Note: the PDK is modified. The flow below ran on ASAP7 with modified .lib files, in which the cells' delays, pin capacitances and power were randomly rescaled. The results are therefore not those of the original ASAP7. The other PDK files (.lef, .gds, wire RC) are unchanged.

--- src/rtl/adder_pkg.sv ---
// Shared definitions for the pipelined add/sub/accumulate unit.
// Holds the mode encodings and a small decode helper.
package adder_pkg;

  typedef enum logic [1:0] {
    MODE_ADD = 2'b00,
    MODE_SUB = 2'b01,
    MODE_ACC = 2'b10,
    MODE_CLR = 2'b11
  } mode_e;

  // ACC and CLR are the only modes that write the accumulator
  function automatic logic mode_writes_acc(
    input mode_e m
  );
    return m inside {MODE_ACC, MODE_CLR};
  endfunction

endpackage

--- src/rtl/adder_slice.sv ---
// One C-bit carry-chain slice of the pipelined adder.
// Pure combinational; the parent owns every pipeline register.
module adder_slice #(
  parameter int C = 4
) (
  input  logic [C-1:0] a,
  input  logic [C-1:0] b,
  input  logic         ci,
  output logic [C-1:0] s,
  output logic         co,
  output logic         c_msb_in
);

  logic [C:0] full;

  assign full = {1'b0, a}
              + {1'b0, b}
              + {{C{1'b0}}, ci};

  assign s  = full[C-1:0];
  assign co = full[C];

  // carry into the top bit, recovered from its sum bit
  assign c_msb_in = s[C-1] ^ a[C-1] ^ b[C-1];

endmodule

--- src/rtl/adder_pipe_acc.sv ---
// Pipelined add/sub/accumulate unit with valid/ready on both sides.
// Carry chain is split into STAGES registered slices of WIDTH/STAGES bits.
module adder_pipe_acc
  import adder_pkg::*;
#(
  parameter int WIDTH  = 8,
  parameter int STAGES = 2
) (
  input  logic             Clk,
  input  logic             Rst_n,
  input  logic             In_valid,
  output logic             In_ready,
  input  logic [1:0]       In_mode,
  input  logic [WIDTH-1:0] A,
  input  logic [WIDTH-1:0] B,
  input  logic             Cin,
  output logic             Out_valid,
  input  logic             Out_ready,
  output logic [WIDTH-1:0] Sum,
  output logic             Cout,
  output logic             Ovf,
  output logic [WIDTH-1:0] Acc
);

  localparam int C = WIDTH / STAGES;

  if ((STAGES < 1) || (STAGES > WIDTH) ||
      ((WIDTH % STAGES) != 0)) begin : g_bad_cfg
    $error("adder_pipe_acc: bad WIDTH/STAGES");
  end

  typedef struct packed {
    logic             v;
    logic             wr_acc;
    logic             c;
    logic [WIDTH-1:0] a;
    logic [WIDTH-1:0] b;
    logic [WIDTH-1:0] s;
  } beat_t;

  beat_t      beat_0;
  beat_t      st_in  [STAGES];
  beat_t      st_out [STAGES];
  logic       sl_co  [STAGES];
  logic       sl_cm  [STAGES];
  beat_t      last;
  logic       last_ovf;
  logic       stall;
  logic       acc_busy;
  mode_e      mode;

  logic             out_valid_q;
  logic [WIDTH-1:0] sum_q;
  logic             cout_q;
  logic             ovf_q;
  logic [WIDTH-1:0] acc_q;

  assign mode  = mode_e'(In_mode);
  assign stall = out_valid_q && !Out_ready;

  always_comb begin
    acc_busy = 1'b0;
    for (int k = 1; k < STAGES; k++) begin
      acc_busy = acc_busy |
                 (st_in[k].v & st_in[k].wr_acc);
    end
  end

  assign In_ready = !stall &&
                    !((mode == MODE_ACC) && acc_busy);

  // operand/carry selection happens once, at accept
  always_comb begin
    beat_0        = '0;
    beat_0.v      = In_valid && In_ready;
    beat_0.wr_acc = mode_writes_acc(mode);
    beat_0.a      = A;
    unique case (mode)
      MODE_ADD: begin
        beat_0.b = B;
        beat_0.c = Cin;
      end
      MODE_SUB: begin
        beat_0.b = ~B;
        beat_0.c = 1'b1;
      end
      MODE_ACC: beat_0.b = acc_q;
      MODE_CLR: beat_0.a = '0;
      default:  beat_0.a = '0;
    endcase
  end

  for (genvar k = 0; k < STAGES; k++) begin : g_stage
    logic [C-1:0] sl_s;
    beat_t        nxt;

    if (k == 0) begin : g_head
      assign st_in[k] = beat_0;
    end else begin : g_reg
      beat_t beat_q;
      always_ff @(posedge Clk or negedge Rst_n) begin
        if (!Rst_n) begin
          beat_q <= '0;
        end else if (!stall) begin
          beat_q <= st_out[k-1];
        end
      end
      assign st_in[k] = beat_q;
    end

    adder_slice #(
      .C(C)
    ) u_slice (
      .a        (st_in[k].a[k*C +: C]),
      .b        (st_in[k].b[k*C +: C]),
      .ci       (st_in[k].c),
      .s        (sl_s),
      .co       (sl_co[k]),
      .c_msb_in (sl_cm[k])
    );

    always_comb begin
      nxt              = st_in[k];
      nxt.s[k*C +: C]  = sl_s;
      nxt.c            = sl_co[k];
    end

    assign st_out[k] = nxt;
  end

  assign last     = st_out[STAGES-1];
  assign last_ovf = sl_co[STAGES-1] ^ sl_cm[STAGES-1];

  always_ff @(posedge Clk or negedge Rst_n) begin
    if (!Rst_n) begin
      out_valid_q <= 1'b0;
      sum_q       <= '0;
      cout_q      <= 1'b0;
      ovf_q       <= 1'b0;
      acc_q       <= '0;
    end else if (!stall) begin
      out_valid_q <= last.v;
      if (last.v) begin
        sum_q  <= last.s;
        cout_q <= last.c;
        ovf_q  <= last_ovf;
        if (last.wr_acc) begin
          acc_q <= last.s;
        end
      end
    end
  end

  assign Out_valid = out_valid_q;
  assign Sum       = sum_q;
  assign Cout      = cout_q;
  assign Ovf       = ovf_q;
  assign Acc       = acc_q;

endmodule
--- config.mk ---
export PLATFORM = asap7
export DESIGN_NAME = adder_pipe_acc
export DESIGN_NICKNAME = d
export VERILOG_FILES = /design/src/rtl/adder_pkg.sv /design/src/rtl/adder_slice.sv /design/src/rtl/adder_pipe_acc.sv
export SDC_FILE = /design/constraint.sdc
export NUM_CORES = 1
export LEC_CHECK = 0
export BUFFER_PORTS_ARGS = -buffer_cell BUFx2_ASAP7_75t_R
export CORE_ASPECT_RATIO = 1.5
export CORE_UTILIZATION = 40
export CORNER = TC
export CTS_CLUSTER_DIAMETER = 50
export DETAILED_ROUTE_END_ITERATION = 16
export GPL_ROUTABILITY_DRIVEN = 0
export GPL_TIMING_DRIVEN = 0
export PLACE_DENSITY = 0.58
export SETUP_SLACK_MARGIN = 10.0
export SLEW_MARGIN = 20
export SYNTH_ARGS = -nofsm -noshare
export SYNTH_HDL_FRONTEND = slang
export SYNTH_HIERARCHICAL = 1
export SYNTH_MINIMUM_KEEP_SIZE = 0
export SYNTH_SLANG_ARGS = --single-unit
export TC_NLDM_LIB_FILES = /design/modified/asap7sc7p5t_AO_RVT_TT_nldm_211120.lib /design/modified/asap7sc7p5t_INVBUF_RVT_TT_nldm_220122.lib /design/modified/asap7sc7p5t_OA_RVT_TT_nldm_211120.lib /design/modified/asap7sc7p5t_SIMPLE_RVT_TT_nldm_211120.lib /design/modified/asap7sc7p5t_SEQ_RVT_TT_nldm_220123.lib
--- constraint.sdc ---
# times in ps, capacitances in fF
create_clock -name Clk -period 630 [get_ports Clk]
set_input_delay 189 -clock Clk [delete_from_list [all_inputs] [get_ports Clk]]
set_output_delay 189 -clock Clk [all_outputs]
set_load 2 [all_outputs]
--- asap7_excerpts/config.mk ---
# From asap7/config.mk (excerpt)
# A value set with ?= is a default, which the design's own settings replace.
export DONT_USE_CELLS          = *x1p*_ASAP7* *xp*_ASAP7*
export DONT_USE_CELLS          += SDF* ICG*
export IO_PLACER_H             ?= M4
export IO_PLACER_V             ?= M5
export MIN_ROUTING_LAYER       ?= M2
export MIN_CLK_ROUTING_LAYER   ?= M4
export MAX_ROUTING_LAYER       ?= M7
--- asap7_excerpts/tech.lef ---
# From asap7/lef/asap7_tech_1x_201209.lef (excerpt)
LAYER M1
  TYPE ROUTING ;
  DIRECTION VERTICAL ;
  PITCH 0.036 ;
  WIDTH 0.018 ;
END M1
LAYER M2
  TYPE ROUTING ;
  DIRECTION HORIZONTAL ;
  WIDTH 0.018 ;
  PITCH 0.045 0.036 ;
END M2
LAYER M3
  TYPE ROUTING ;
  DIRECTION VERTICAL ;
  PITCH 0.036 ;
  WIDTH 0.018 ;
END M3
LAYER M4
  TYPE ROUTING ;
  DIRECTION HORIZONTAL ;
  PITCH 0.048 ;
  WIDTH 0.024 ;
END M4
LAYER M5
  TYPE ROUTING ;
  DIRECTION VERTICAL ;
  PITCH 0.048 ;
  WIDTH 0.024 ;
END M5
LAYER M6
  TYPE ROUTING ;
  DIRECTION HORIZONTAL ;
  PITCH 0.064 ;
  WIDTH 0.032 ;
END M6
LAYER M7
  TYPE ROUTING ;
  DIRECTION VERTICAL ;
  PITCH 0.064 ;
  WIDTH 0.032 ;
  TYPE ROUTING ;
  DIRECTION VERTICAL ;
END M7
# From asap7/lef/asap7sc7p5t_28_R_1x_220121a.lef (excerpt)
SITE asap7sc7p5t
  CLASS CORE ;
  SIZE 0.054 BY 0.270 ;
END asap7sc7p5t
--- asap7_excerpts/setRC.tcl ---
# From asap7/setRC.tcl (excerpt)
# kohm/um and fF/um, for estimates until the routed wires are extracted.
set_layer_rc -layer M2 -resistance 4.62311E-02 -capacitance 1.84542E-01
set_layer_rc -layer M3 -resistance 3.63251E-02 -capacitance 1.53955E-01
set_layer_rc -layer M4 -resistance 2.03083E-02 -capacitance 1.89434E-01
set_layer_rc -layer M5 -resistance 1.93005E-02 -capacitance 1.71593E-01
set_layer_rc -layer M6 -resistance 1.18619E-02 -capacitance 1.76146E-01
set_layer_rc -layer M7 -resistance 1.25311E-02 -capacitance 1.47030E-01
set_wire_rc -signal -resistance 3.23151E-02 -capacitance 1.73323E-01
set_wire_rc -clock -resistance 5.13971E-02 -capacitance 1.44549E-01
--- asap7_excerpts/modified/cells.lib ---
/* modified .lib: these are not the original PDK's values */
/* Excerpt of the modified library that the flow read. It holds, for a selection of cell families,
   the type with the most total area after synthesis (run 1). It also covers part of the worst setup
   path after layout (run 1). Some of that path's arcs have their delay table, with only the index
   points near the path's slews and loads. The other tables are samples, cut to their first index
   points. All files have the units and conditions of the first. Other cells, attributes and tables
   are omitted. */
/* /design/modified/asap7sc7p5t_AO_RVT_TT_nldm_211120.lib (modified) */
library (asap7sc7p5t_AO_RVT_TT_nldm_211120) {
  delay_model : table_lookup;
  capacitive_load_unit (1,ff);
  leakage_power_unit : "1pW";
  time_unit : "1ps";
  voltage_unit : "1V";
  nom_voltage : 0.7;
  lu_table_template (delay_template_7x7_x1) {
    variable_1 : input_net_transition;
    variable_2 : total_output_net_capacitance;
  }
  cell (AO21x1_ASAP7_75t_R) {
    area : 0.08748;
    leakage_power () {
      value : 282.706;
    }
    pin (Y) {
      direction : output;
      function : "(A1 * A2) + (B)";
      max_capacitance : 46.08;
      timing () {
        related_pin : "A1";
        timing_sense : positive_unate;
        timing_type : combinational;
        cell_rise (delay_template_7x7_x1) {
          index_1 ("5, 10");
          index_2 ("0.72, 1.44");
          values ( \
            "11.6117, 13.8907", \
            "12.3832, 14.6612" \
          );
        }
      }
    }
    pin (A1) {
      direction : input;
      capacitance : 0.489302;
    }
    pin (A2) {
      direction : input;
      capacitance : 0.501618;
    }
    pin (B) {
      direction : input;
      capacitance : 0.502249;
    }
  }
}
/* /design/modified/asap7sc7p5t_INVBUF_RVT_TT_nldm_220122.lib (modified) */
library (asap7sc7p5t_INVBUF_RVT_TT_nldm_211120) {
  lu_table_template (delay_template_7x7_x1) {
    variable_1 : input_net_transition;
    variable_2 : total_output_net_capacitance;
  }
  power_lut_template (power_template_7x7_x1) {
    variable_1 : input_transition_time;
    variable_2 : total_output_net_capacitance;
  }
  cell (BUFx2_ASAP7_75t_R) {
    area : 0.0729;
    pin (Y) {
      direction : output;
      function : "A";
      max_capacitance : 92.16;
      timing () {
        related_pin : "A";
        timing_sense : positive_unate;
        timing_type : combinational;
        cell_fall (delay_template_7x7_x1) {
          index_1 ("5, 10");
          index_2 ("1.44, 2.88, 5.76, 11.52");
          values ( \
            "15.3293, 17.8597, 22.2278, 30.2607", \
            "16.7281, 19.2765, 23.6451, 31.6784" \
          );
        }
      }
    }
    pin (A) {
      direction : input;
      capacitance : 0.566336;
    }
  }
  cell (BUFx4f_ASAP7_75t_R) {
    area : 0.11664;
    pin (Y) {
      direction : output;
      function : "A";
      max_capacitance : 184.32;
      timing () {
        related_pin : "A";
        timing_sense : positive_unate;
        timing_type : combinational;
        cell_fall (delay_template_7x7_x1) {
          index_1 ("5, 10");
          index_2 ("2.88, 5.76, 11.52");
          values ( \
            "14.5734, 17.0876, 21.4024", \
            "16.0756, 18.5083, 22.8414" \
          );
        }
      }
    }
    pin (A) {
      direction : input;
      capacitance : 1.06444;
    }
  }
  cell (BUFx6f_ASAP7_75t_R) {
    area : 0.1458;
    leakage_power () {
      value : 994.531;
    }
    pin (Y) {
      direction : output;
      function : "A";
      max_capacitance : 184.32;
      timing () {
        related_pin : "A";
        timing_sense : positive_unate;
        timing_type : combinational;
        cell_fall (delay_template_7x7_x1) {
          index_1 ("10, 20, 40");
          index_2 ("5.76, 11.52, 23.04");
          values ( \
            "16.547, 19.674, 25.2528", \
            "19.4875, 22.6148, 28.1803", \
            "24.5699, 27.8058, 33.417" \
          );
        }
      }
    }
    pin (A) {
      direction : input;
      capacitance : 1.27504;
    }
  }
  cell (INVx1_ASAP7_75t_R) {
    area : 0.04374;
    leakage_power () {
      value : 111.015;
    }
    pin (Y) {
      direction : output;
      function : "!A";
      max_capacitance : 46.08;
      timing () {
        related_pin : "A";
        timing_sense : negative_unate;
        timing_type : combinational;
        cell_rise (delay_template_7x7_x1) {
          index_1 ("5, 10, 20");
          index_2 ("0.72, 1.44, 2.88");
          values ( \
            "7.39065, 10.5301, 16.6658", \
            "9.30832, 12.429, 18.5248", \
            "12.4047, 16.3374, 22.6461" \
          );
        }
      }
      internal_power () {
        related_pin : "A";
        rise_power (power_template_7x7_x1) {
          index_1 ("5, 10");
          index_2 ("0.72, 1.44, 2.88");
          values ( \
            "0.136165, 0.139728, 0.142135", \
            "0.130185, 0.133547, 0.134576" \
          );
        }
      }
    }
    pin (A) {
      direction : input;
      capacitance : 0.489743;
    }
  }
}
/* /design/modified/asap7sc7p5t_OA_RVT_TT_nldm_211120.lib (modified) */
library (asap7sc7p5t_OA_RVT_TT_nldm_211120) {
  lu_table_template (delay_template_7x7_x1) {
    variable_1 : input_net_transition;
    variable_2 : total_output_net_capacitance;
  }
  power_lut_template (power_template_7x7_x1) {
    variable_1 : input_transition_time;
    variable_2 : total_output_net_capacitance;
  }
  cell (OA21x2_ASAP7_75t_R) {
    area : 0.10206;
    leakage_power () {
      value : 410.769;
    }
    pin (Y) {
      direction : output;
      function : "(A1 * B) + (A2 * B)";
      max_capacitance : 92.16;
      timing () {
        related_pin : "A1";
        timing_sense : positive_unate;
        timing_type : combinational;
        cell_rise (delay_template_7x7_x1) {
          index_1 ("5, 10");
          index_2 ("1.44, 2.88, 5.76");
          values ( \
            "13.6727, 16.0633, 20.2125", \
            "14.6585, 17.0475, 21.1916" \
          );
        }
      }
      internal_power () {
        related_pin : "B";
        when : "(!A1 * A2)";
        rise_power (power_template_7x7_x1) {
          index_1 ("5, 10, 20");
          index_2 ("1.44, 2.88");
          values ( \
            "0.228271, 0.239302", \
            "0.223404, 0.234103", \
            "0.217905, 0.222857" \
          );
        }
      }
    }
    pin (A1) {
      direction : input;
      capacitance : 0.4382;
    }
    pin (A2) {
      direction : input;
      capacitance : 0.462064;
    }
    pin (B) {
      direction : input;
      capacitance : 0.452397;
    }
  }
}
/* /design/modified/asap7sc7p5t_SIMPLE_RVT_TT_nldm_211120.lib (modified) */
library (asap7sc7p5t_SIMPLE_RVT_TT_nldm_211120) {
  lu_table_template (delay_template_7x7_x1) {
    variable_1 : input_net_transition;
    variable_2 : total_output_net_capacitance;
  }
  cell (AND2x2_ASAP7_75t_R) {
    area : 0.08748;
    leakage_power () {
      value : 197.718;
    }
    pin (Y) {
      direction : output;
      function : "(A * B)";
      max_capacitance : 92.16;
      timing () {
        related_pin : "A";
        timing_sense : positive_unate;
        timing_type : combinational;
        cell_fall (delay_template_7x7_x1) {
          index_1 ("5, 10, 20, 40");
          index_2 ("1.44, 2.88, 5.76");
          values ( \
            "20.7916, 24.0489, 29.5796", \
            "22.594, 25.9518, 31.403", \
            "26.4364, 29.6728, 35.1608", \
            "33.3426, 36.6722, 42.2142" \
          );
        }
      }
    }
    pin (A) {
      direction : input;
      capacitance : 0.531659;
    }
    pin (B) {
      direction : input;
      capacitance : 0.578954;
    }
  }
  cell (FAx1_ASAP7_75t_R) {
    area : 0.20412;
    leakage_power () {
      value : 422.256;
    }
    pin (CON) {
      direction : output;
      function : "(!A * !B) + (!A * !CI) + (!B * !CI)";
      max_capacitance : 46.08;
      timing () {
        related_pin : "A";
        timing_sense : negative_unate;
        timing_type : combinational;
        cell_rise (delay_template_7x7_x1) {
          index_1 ("5, 10, 20");
          index_2 ("0.72, 1.44");
          values ( \
            "12.0462, 15.5799", \
            "13.0496, 16.617", \
            "14.845, 18.408" \
          );
        }
      }
    }
    pin (SN) {
      direction : output;
      function : "(A * B * !CI) + (A * !B * CI) + (!A * B * CI) + (!A * !B * !CI)";
      max_capacitance : 46.08;
    }
    pin (A) {
      direction : input;
      capacitance : 2.02793;
    }
    pin (B) {
      direction : input;
      capacitance : 2.21635;
    }
    pin (CI) {
      direction : input;
      capacitance : 1.65885;
    }
  }
  cell (NAND2x1_ASAP7_75t_R) {
    area : 0.08748;
    leakage_power () {
      value : 114.044;
    }
    pin (Y) {
      direction : output;
      function : "(!A) + (!B)";
      max_capacitance : 46.08;
      timing () {
        related_pin : "A";
        timing_sense : negative_unate;
        timing_type : combinational;
        cell_rise (delay_template_7x7_x1) {
          index_1 ("5, 10");
          index_2 ("0.72, 1.44, 2.88");
          values ( \
            "7.78283, 10.006, 14.3421", \
            "9.06937, 11.3655, 15.6871" \
          );
        }
      }
    }
    pin (A) {
      direction : input;
      capacitance : 1.0991;
    }
    pin (B) {
      direction : input;
      capacitance : 1.09927;
    }
  }
  cell (NOR2x1_ASAP7_75t_R) {
    area : 0.08748;
    leakage_power () {
      value : 160.022;
    }
    pin (Y) {
      direction : output;
      function : "(!A * !B)";
      max_capacitance : 46.08;
      timing () {
        related_pin : "A";
        timing_sense : negative_unate;
        timing_type : combinational;
        cell_rise (delay_template_7x7_x1) {
          index_1 ("5, 10");
          index_2 ("0.72, 1.44, 2.88");
          values ( \
            "6.64724, 8.65669, 12.6153", \
            "7.72415, 9.74946, 13.7287" \
          );
        }
      }
    }
    pin (A) {
      direction : input;
      capacitance : 0.781061;
    }
    pin (B) {
      direction : input;
      capacitance : 0.7934;
    }
  }
  cell (OR2x2_ASAP7_75t_R) {
    area : 0.08748;
    pin (Y) {
      direction : output;
      function : "(A) + (B)";
      max_capacitance : 92.16;
      timing () {
        related_pin : "B";
        timing_sense : positive_unate;
        timing_type : combinational;
        cell_fall (delay_template_7x7_x1) {
          index_1 ("5, 10, 20");
          index_2 ("1.44, 2.88, 5.76");
          values ( \
            "14.3263, 16.4935, 20.0664", \
            "15.1822, 17.3392, 20.9266", \
            "17.2127, 19.37, 22.9605" \
          );
        }
      }
    }
    pin (A) {
      direction : input;
      capacitance : 0.562456;
    }
    pin (B) {
      direction : input;
      capacitance : 0.578048;
    }
  }
  cell (OR3x1_ASAP7_75t_R) {
    area : 0.08748;
    leakage_power () {
      value : 272.651;
    }
    pin (Y) {
      direction : output;
      function : "(A) + (B) + (C)";
      max_capacitance : 46.08;
    }
    pin (A) {
      direction : input;
      capacitance : 0.656575;
    }
    pin (B) {
      direction : input;
      capacitance : 0.613899;
    }
    pin (C) {
      direction : input;
      capacitance : 0.614216;
    }
  }
  cell (TIEHIx1_ASAP7_75t_R) {
    area : 0.04374;
    leakage_power () {
      value : 1.09604;
    }
    pin (H) {
      direction : output;
      function : "1";
    }
  }
  cell (XNOR2x2_ASAP7_75t_R) {
    area : 0.16038;
    leakage_power () {
      value : 508.555;
    }
    pin (Y) {
      direction : output;
      function : "(A * B) + (!A * !B)";
      max_capacitance : 92.16;
      timing () {
        related_pin : "A";
        timing_sense : positive_unate;
        timing_type : combinational;
        when : "B";
        cell_rise (delay_template_7x7_x1) {
          index_1 ("5, 10, 20");
          index_2 ("1.44, 2.88");
          values ( \
            "20.3331, 23.7646", \
            "21.4052, 24.8363", \
            "23.4927, 26.9123" \
          );
        }
      }
    }
    pin (A) {
      direction : input;
      capacitance : 1.06992;
    }
    pin (B) {
      direction : input;
      capacitance : 1.03438;
    }
  }
}
/* /design/modified/asap7sc7p5t_SEQ_RVT_TT_nldm_220123.lib (modified) */
library (asap7sc7p5t_SEQ_RVT_TT_nldm_220123) {
  lu_table_template (delay_template_7x7) {
    variable_1 : input_net_transition;
    variable_2 : total_output_net_capacitance;
  }
  power_lut_template (passive_power_template_7x1) {
    variable_1 : input_transition_time;
  }
  cell (DFFASRHQNx1_ASAP7_75t_R) {
    area : 0.37908;
    leakage_power () {
      value : 744.472;
    }
    pin (QN) {
      direction : output;
      function : "IQN";
      max_capacitance : 46.08;
      timing () {
        related_pin : "CLK";
        timing_sense : non_unate;
        timing_type : rising_edge;
        cell_rise (delay_template_7x7) {
          index_1 ("5, 10");
          index_2 ("0.72, 1.44");
          values ( \
            "35.9002, 39.5308", \
            "37.1075, 40.7369" \
          );
        }
      }
    }
    pin (CLK) {
      direction : input;
      capacitance : 0.416609;
      internal_power () {
        when : "(!D * !RESETN * !SETN * !QN)";
        rise_power (passive_power_template_7x1) {
          index_1 ("5, 10");
          values ( \
            "0.363139, 0.359187" \
          );
        }
      }
    }
    pin (D) {
      direction : input;
      capacitance : 0.505511;
    }
    pin (RESETN) {
      direction : input;
      capacitance : 0.665811;
    }
    pin (SETN) {
      direction : input;
      capacitance : 0.971505;
    }
    ff (IQN,IQNN) {
      clear : "!SETN";
      clocked_on : "CLK";
      next_state : "!D";
      preset : "!RESETN";
    }
  }
}
Results with the modified .lib:
# Word level (Yosys, flattened, before mapping)

Index checks and enable logic that the tools add are counted.

Register bits: 42
Bits of input ports: 23
Output and inout bits: 20
Logic and storage cells: 38

$add $sub $neg: 4
Equal/unequal tests: 3
Multiplexer cells: 3
Bitwise gates (word level): 6
Reductions and logical operators: 11

Operators by type and width:

| kind               | number |
|---|---|
| $pmux 8 s3         | 1 |
| $add 4x4->5        | 2 |
| $add 5x1->5        | 2 |
| $mux 8             | 1 |
| $not 8->8          | 1 |
| $eq 2x2->1 const B | 2 |
| $logic_and 1x1->1  | 4 |
| $logic_not 1->1    | 3 |
| $reduce_and 3->1   | 1 |
| $xor 1x1->1        | 3 |
| $eq 2x1->1 const B | 1 |
| $logic_not 2->1    | 1 |
| $pmux 1 s2         | 1 |
| $reduce_and 2->1   | 1 |
| $reduce_bool 2->1  | 1 |
| $and 1x1->1        | 1 |
| $not 1->1          | 1 |

# Logic depth before layout (Yosys ltp)

Gate-level depths: netlist (run 1).

Depth in word-level cells: 5
Gate-level depth with buffers: 10
Gate-level depth less buffers: 10

# By module

Netlist (run 1), hierarchy kept.

By module, submodules not included:

| module         | times used | cells an instance | area an instance (um^2) | seq. area each (um^2) |
|---|---|---|---|---|
| adder_pipe_acc | 1          | 173               | 25.530                  | 12.889 |
| adder_slice    | 2          | 22                | 2.610                   | 0.000 |

# Worst setup path before layout (run 1)

Ideal clock, no wire load.

Kind: input to output
Start point: input Out_ready
End point: output In_ready
Arrival: 261.7 ps
Required time: 441.0 ps
Setup slack: 179.3 ps
Cell stages on the path: 4
Path buffers: 2
Cell sequence: OR2x2 -> BUFx4f -> BUFx6f -> AND2x2

Word-level cells in the longest chain between the ends: 4

Ends and longest elaborated chain:

| item               | RTL line             | text |
|---|---|---|
| start: declaration | adder_pipe_acc.sv:18 | `input logic Out_ready,` |
| $logic_not 1->1    | adder_pipe_acc.sv:59 | `assign stall = out_valid_q && !Out_ready;` |
| $logic_and 1x1->1  | adder_pipe_acc.sv:59 |  |
| $logic_not 1->1    | -                    |  |
| $logic_and 1x1->1  | adder_pipe_acc.sv:69 | `assign In_ready = !stall &&` |
| end: declaration   | adder_pipe_acc.sv:12 | `output logic In_ready,` |

No other way between the ends.

# Worst setup path in the final report (run 1)

Ends and elaborated chain as after synthesis.

# Cells and area after synthesis (run 1), for the excerpt's cell types

Cells by type:

| cell                          | number | total area (um^2) |
|---|---|---|
| DFFASRHQNx1                   | 34     | 12.889 |
| INVx1                         | 42     | 1.837 |
| OA21x2                        | 18     | 1.837 |
| XNOR2x2                       | 9      | 1.443 |
| AO21x1                        | 16     | 1.400 |
| NAND2x1                       | 16     | 1.400 |
| AND2x2                        | 14     | 1.225 |
| FAx1                          | 4      | 0.816 |
| BUFx6f                        | 5      | 0.729 |
| OR3x1                         | 8      | 0.700 |
| OR2x2                         | 3      | 0.262 |
| NOR2x1                        | 2      | 0.175 |
| BUFx4f                        | 1      | 0.117 |
| BUFx2                         | 1      | 0.073 |
| TIEHIx1                       | 1      | 0.044 |
| types not in the excerpt (14) | 43     | 5.803 |
| all cells                     | 217    | 30.749 |

# Cell delays on the worst setup path of the routed design (run 1)

Loads are pin plus wire capacitance. Wire resistance can move a delay away from a plain table lookup.

Kind: input to output
Arrival at the input port: 189.0 ps

Arcs:

| cell   | pins   | edge in and out | input wire delay (ps) | input slew (ps) | fanout | output load (fF) | cell delay (ps) |
|---|---|---|---|---|---|---|---|
| BUFx2  | A -> Y | fall -> fall    | 0.0                   | 0.1             | 5      | 3.57             | 17.1 |
| OR2x2  | B -> Y | fall -> fall    | 0.9                   | 14.9            | 1      | 1.08             | 15.6 |
| BUFx4f | A -> Y | fall -> fall    | 0.0                   | 6.4             | 10     | 8.69             | 18.8 |
| BUFx6f | A -> Y | fall -> fall    | 2.3                   | 18.7            | 10     | 8.54             | 20.0 |
| AND2x2 | A -> Y | fall -> fall    | 0.9                   | 13.4            | 1      | 0.76             | 22.3 |
| BUFx2  | A -> Y | fall -> fall    | 0.1                   | 8.0             | 1      | 2.23             | 17.4 |

Arrival: 304.8 ps
Required time: 441.0 ps
Setup slack: 136.2 ps

Results with the modified .lib:
==> impl_metrics.json, run 1 <==
{
  "status": "complete, no violations",
  "insertion_delay_ps": 42,
  "worstMarginPinSlew_ps": 116,
  "crit_type": "input port to primary output",
  "via_count": 2126,
  "drv_cap": 0,
  "io_buffers": 42,
  "rsz0062_at_grt": "no",
  "via_per_inst": 5.64,
  "dp.final_hpwl_um": 473,
  "critPathArrivalTime_ps": 305,
  "io_pins": 43,
  "ir_worst_vdd_mv": 1.80,
  "fp-row-count": 39,
  "cp_max_fo": 10,
  "die_h_um": 12.7,
  "hold_buffers": 0,
  "grt_pass1_wl_um": 986,
  "critical-path-top-delay-family": "buffers and inverters",
  "r2r_slack_ps": 388,
  "hp-class": "flop to flop",
  "cellPowerDensity_nw_per_um2": 9070,
  "synth_area_um2": 30.6,
  "firstDrtPassIters": 3,
  "fin_crit_sh": 0.784,
  "worstPathCellList": "BUFx2, OR2x2, BUFx4f, BUFx6f, AND2x2, BUFx2",
  "drt_wl_total_um": 607,
  "drv_slew": 0,
  "numCtsBuffers": 5,
  "post-place-ws_ps": 138,
  "finalSetupTns_ps": 0,
  "die_area_um2": 116,
  "crit_cells": 6,
  "wl_m2_um": 216,
  "placed_cells": 369,
  "grt_pass1_vias": 2077,
  "worst_slack_ps": 136,
  "num_antenna_cells": 0,
  "yosysWarnings": 34,
  "cts_sinks": 34,
  "wl_m4_um": 27,
  "fmax_mhz": 2030,
  "hp-start": "g_stage[1].g_reg.beat_q[15]$_DFFE_PN0N_",
  "antenna_left": 0,
  "cts_buffer_depth": 2,
  "cts_max_level": 2,
  "synth_cells": 216,
  "cp_common_cell": "BUFx2",
  "grt_max_degree": 35,
  "m3_length_um": 339,
  "leakagePower_nw": 55.5,
  "crit_slowest_cell": "AND2x2",
  "final_area_um2": 38.2,
  "detail_route.wl_per_cell_um": 1.61,
  "min_delay_path_depth": 1,
  "max_stage_delay_ps": 22,
  "layout-drive-gt1-share": 0.395,
  "post-cts-setup-buffers": 0,
  "syn_avg_cell_area_um2": 0.142,
  "cp.required_ps": 441,
  "dpl-instance-area_um2": 37.4,
  "setup_viol": 0,
  "post_cts_resized": 0,
  "min_to": "g_stage[1].g_reg.beat_q[15]$_DFFE_PN0N_",
  "path_clk_slew_ps": 25,
  "drt_drc_violations_left": 0,
  "fin_nets": 325,
  "hold_violations": 0,
  "period_minus_slack_ps": 494,
  "timing.rr.end": "Ovf$_DFFE_PN0P_",
  "final_cells": 377,
  "critPathLaunchType": "input port",
  "cts_tree": "built",
  "reg2regPathDepth": 10,
  "syn_to_final_growth_pct": 24.5,
  "dieWidth_um": 9.15,
  "cp-end-kind": "primary output",
  "path_buf_inv": 4,
  "skew_ps": 3.54,
  "drtIter0Drc": 33,
  "grtUsageTotal": 0.0679,
  "start_util": 0.411,
  "root_buffer": "BUFx2",
  "gr-total-overflow": 0,
  "r2r_start": "g_stage[1].g_reg.beat_q[12]$_DFFE_PN0N_",
  "slew_headroom": 0.637,
  "core_area_um2": 74.5
}
[cell usage in the layout, fill, tap and decap left out, drive strengths merged]
cell / n
AND3: 5
INV: 44
AO21: 16
XNOR2: 11
DFFASRHQN: 34
OA21: 17
AOI21: 5
NOR2: 2
OR2: 3
AOI22: 1
OA222: 3
BUF: 60
TIEHI: 34
AO22: 9
FA: 4
AND2: 14
MAJ: 4
XOR2: 3
NAND2: 16
OAI22: 6
OR3: 8
[power breakdown]
part | internal [W] | switching (W) | total [W]
logic | 0.0000941 | 0.0000690 | 0.000163
clock network | 0.0000222 | 0.0000204 | 0.0000426
registers | 0.000127 | 0.0000130 | 0.000141
total | 0.000244 | 0.000102 | 0.000346
[worst reg2reg max path, stage by stage (launching register included)]
cell and delay, ps:
DFFASRHQNx1 45, INVx1 17, FAx1 19, INVx1 20
FAx1 23, INVx1 17, MAJx2 19, MAJx2 18
XOR2x2 29, OR3x1 10, OA21x2 13
[per-layer routing]
layer	GRT usage	part of all wire
M7	0	0
M6	0	0
M5	0.0287	0.040
M4	0.0193	0.044
M3	0.155	0.56
M2	0.126	0.36
[flip-flops by register name (all words and copies together) (netlist names)]
register              cells
g_stage.g_reg.beat_q     15
Acc                       8
Out_valid                 1
Cout                      1
Ovf                       1
Sum                       8
[worst max-delay path by stage]
stage,endpoint,slack (ps),start
floorplan,In_ready,179,Out_ready
global route,In_ready,132,In_mode[0]
finish,In_ready,136,Out_ready
detailed placement,In_ready,138,Out_ready
CTS,In_ready,138,Out_ready
global placement,In_ready,137,Out_ready
[metrics by stage]
step                hold slack (ps)  utilization  power (W)
floorplan                      36.2            -   0.000269
global placement               37.5        0.502   0.000307
detailed placement             38.0        0.502   0.000307
CTS                            37.1        0.512   0.000349
global route                   37.7        0.512   0.000359
finish                         36.8        0.512   0.000346
[layout make-up]
cell class	count	area, um^2
flip-flops and latches	34	12.9
well taps	78	2.27
repair buffers	42	3.06
plain buffers	11	1.44
fillers	432	36.3
tie cells	34	1.49
clock inverters	1	0.0437
inverters	43	1.90
multi-input cells	127	14.4
clock buffers	7	0.685
No activity file was read; power rests on OpenSTA's default activity.
==> run 2, diff against run 1 <==
--- a/config.mk
+++ b/config.mk
@@ -5,6 +5,7 @@
 export SDC_FILE = /design/constraint.sdc
 export NUM_CORES = 1
 export LEC_CHECK = 0
+export ABC_AREA = 1
 export BUFFER_PORTS_ARGS = -buffer_cell BUFx2_ASAP7_75t_R
 export CORE_ASPECT_RATIO = 1.5
 export CORE_UTILIZATION = 40
@@ -13,7 +14,7 @@
 export DETAILED_ROUTE_END_ITERATION = 16
 export GPL_ROUTABILITY_DRIVEN = 0
 export GPL_TIMING_DRIVEN = 0
-export PLACE_DENSITY = 0.58
+export PLACE_DENSITY = 0.59
 export SETUP_SLACK_MARGIN = 10.0
 export SLEW_MARGIN = 20
 export SYNTH_ARGS = -nofsm -noshare
==> constraint.sdc (replaced) <==
# times in ps, capacitances in fF
create_clock -name Clk -period 446 [get_ports Clk]
set_input_delay 133.8 -clock Clk [delete_from_list [all_inputs] [get_ports Clk]]
set_output_delay 133.8 -clock Clk [all_outputs]
set_load 2 [all_outputs]
Results with the modified .lib:
==> impl_metrics.json, run 2 <==
{
  "insertion_delay_ps": 45,
  "io_pins": 43,
  "io_buffers": 41,
  "ir_worst_vdd_mv": 2.82,
  "core_area_um2": 87.0,
  "rsz0062_at_grt": "no",
  "synth_common_cells": "50 x INVx1, 34 x DFFASRHQNx1, 34 x NAND2x1, 34 x OAI21x1, 32 x NOR2x1",
  "max_stage_delay_ps": 23,
  "r2r_start": "g_stage[1].g_reg.beat_q[12]$_DFFE_PN0N_",
  "grt_max_degree": 35,
  "post_cts_resized": 0,
  "ys.flop_type": "DFFASRHQNx1",
  "crit_slowest_cell": "INVx3",
  "total_power_w": 0.000513,
  "drtIter0Drc": 47,
  "skew_ps": 2.67,
  "ff_latch_area_um2": 12.9,
  "endpoint": "In_ready",
  "final_area_um2": 43.4,
  "grtUsageTotal": 0.0654,
  "min_delay_path_depth": 1,
  "multi_input_area_um2": 18.0,
  "die_h_um": 13.5,
  "fill_cells": 509,
  "yosysWarnings": 34,
  "numCtsBuffers": 5,
  "cp-end-kind": "primary output",
  "synth_area_um2": 35.5,
  "dieWidth_um": 9.70,
  "grt_pass1_vias": 2327,
  "synth_area_leaders": "DFFASRHQNx1 36%, OAI21x1 11%, NAND2x1 8.4%, NOR2x1 7.9%, AOI21x1 6.2%",
  "synth.most_common_cell": "INVx1",
  "hp-start": "Sum[5]$_DFFE_PN0P_",
  "grt_pass1_wl_mm": 1.08,
  "detail_route.wl_per_cell_um": 1.47,
  "setup_viol": 0,
  "worstPathCellList": "BUFx2, NOR2x2, INVx3, OAI21x1, INVx1, BUFx2",
  "fp-row-count": 42,
  "start_util": 0.409,
  "gr-total-overflow": 0,
  "cts_buffer_depth": 2,
  "synth_top_area_share": 0.363,
  "antenna_left": 0,
  "cp.required_ps": 312,
  "cellPowerDensity_nw_per_um2": 11800,
  "layout_common_cells": "50 x INVx1, 43 x BUFx2",
  "die_area_um2": 131,
  "r2r_slack_ps": 232,
  "path_clk_slew_ps": 17,
  "synthArstFlopShare": 1.00,
  "cts_tree": "built",
  "syn_avg_cell_area_um2": 0.129,
  "root_buffer": "BUFx4",
  "worst_slack_ps": 84.0,
  "drt_wl_total_um": 647,
  "critPathLaunchType": "input port",
  "cts_sinks": 34,
  "post-place-ws_ps": 83.4,
  "yosysTopAreaCell": "DFFASRHQNx1",
  "drv_cap": 0,
  "syn_to_final_growth_pct": 22.3,
  "drt_drc_violations_left": 0,
  "synth_seq_cells": 34,
  "via_per_inst": 5.24,
  "finalSetupTns_ps": 0,
  "crit_type": "input port to primary output",
  "worstMarginPinSlew_ps": 129,
  "period_minus_slack_ps": 362,
  "fmax_mhz": 2760,
  "cp_max_fo": 9,
  "leakagePower_nw": 61.0,
  "reg2regPathDepth": 9,
  "fin_crit_sh": 0.812,
  "largest_register_ffs": 15,
  "slew_headroom": 0.598,
  "synth.yosys.seq_area_share": 0.363,
  "regMostFlops": "g_stage.g_reg.beat_q",
  "layout-drive-gt1-share": 0.280,
  "status": "complete, no violations",
  "timing.rr.end": "Ovf$_DFFE_PN0P_",
  "via_count": 2311,
  "startpoint": "Out_ready",
  "hold_violations": 0,
  "synth_cells": 275,
  "hp-class": "flop to flop",
  "dpl-instance-area_um2": 42.4,
  "yosysUniqueCellTypes": 23,
  "firstDrtPassIters": 3,
  "hold_buffers": 0,
  "cts_max_level": 2,
  "fin_nets": 383,
  "dp.final_hpwl_um": 526,
  "post-cts-setup-buffers": 0,
  "cp_common_cell": "BUFx2",
  "drv_slew": 0,
  "layout_commonest_cell": "INVx1",
  "num_antenna_cells": 0,
  "critPathArrivalTime_ps": 228
}
-- run 2: cell type report --
type                       instances  area share
clock buffer                       8      0.0238
buffer                            10      0.0309
inverter                          67      0.0758
tie                               34      0.0342
sequential                        34       0.297
tap                               84      0.0564
timing repair buffer              41      0.0688
multi-input combinational        163       0.413
-- run 2: power breakdown --
| group | switching (W) | leakage [nW] | total (W) | internal, W |
|---|---|---|---|---|
| sequential | 0.0000218 | 15.9 | 0.000202 | 0.000180 |
| clock | 0.0000288 | 3.19 | 0.0000821 | 0.0000534 |
| combinational | 0.000120 | 42.0 | 0.000229 | 0.000109 |
| total | 0.000170 | 61.0 | 0.000513 | 0.000343 |
-- run 2: per-stage QoR --
step | std cells | utilization | hold WS [ps]
2_1_floorplan | 308 | - | 36.5
3_3_place_gp | 433 | 0.488 | 37.8
3_5_place_dp | 433 | 0.488 | 38.2
4_1_cts | 441 | 0.500 | 38.0
5_1_grt | 441 | 0.500 | 39.0
6_report | 441 | 0.500 | 37.5
-- run 2: per-layer routing --
metal  vias up  wire, um  track usage
M2        1265       252        0.134
M6           0         0            0
M1         945         -            -
M7           -         0            0
M5           0        30       0.0292
M4          27        27       0.0161
M3          74       336        0.139
-- run 2: critical path: cells and delay by family --
family / cells / cell delay [ps]
buf+inv: 4 / 65
simple gates: 1 / 17
compound gates: 1 / 11
-- run 2: kinds of logic after synthesis --
| kind of cell | count (synthesis) | synth area share |
|---|---|---|
| DFF | 34 | 0.363 |
| other | 1 | 0.00123 |
| AOI/OAI and AO/OA | 72 | 0.229 |
| adders and majority gates | 4 | 0.0230 |
| and+or+nand+nor | 82 | 0.230 |
| buffers and inverters | 77 | 0.130 |
| xor gates and xnor gates | 5 | 0.0234 |
-- run 2: worst min path at each step --
stage,to
after floorplan,Sum[7]$_DFFE_PN0P_
after global placement,Sum[7]$_DFFE_PN0P_
after CTS,Sum[5]$_DFFE_PN0P_
after detailed placement,Sum[5]$_DFFE_PN0P_
after global routing,Sum[6]$_DFFE_PN0P_
final,Sum[5]$_DFFE_PN0P_
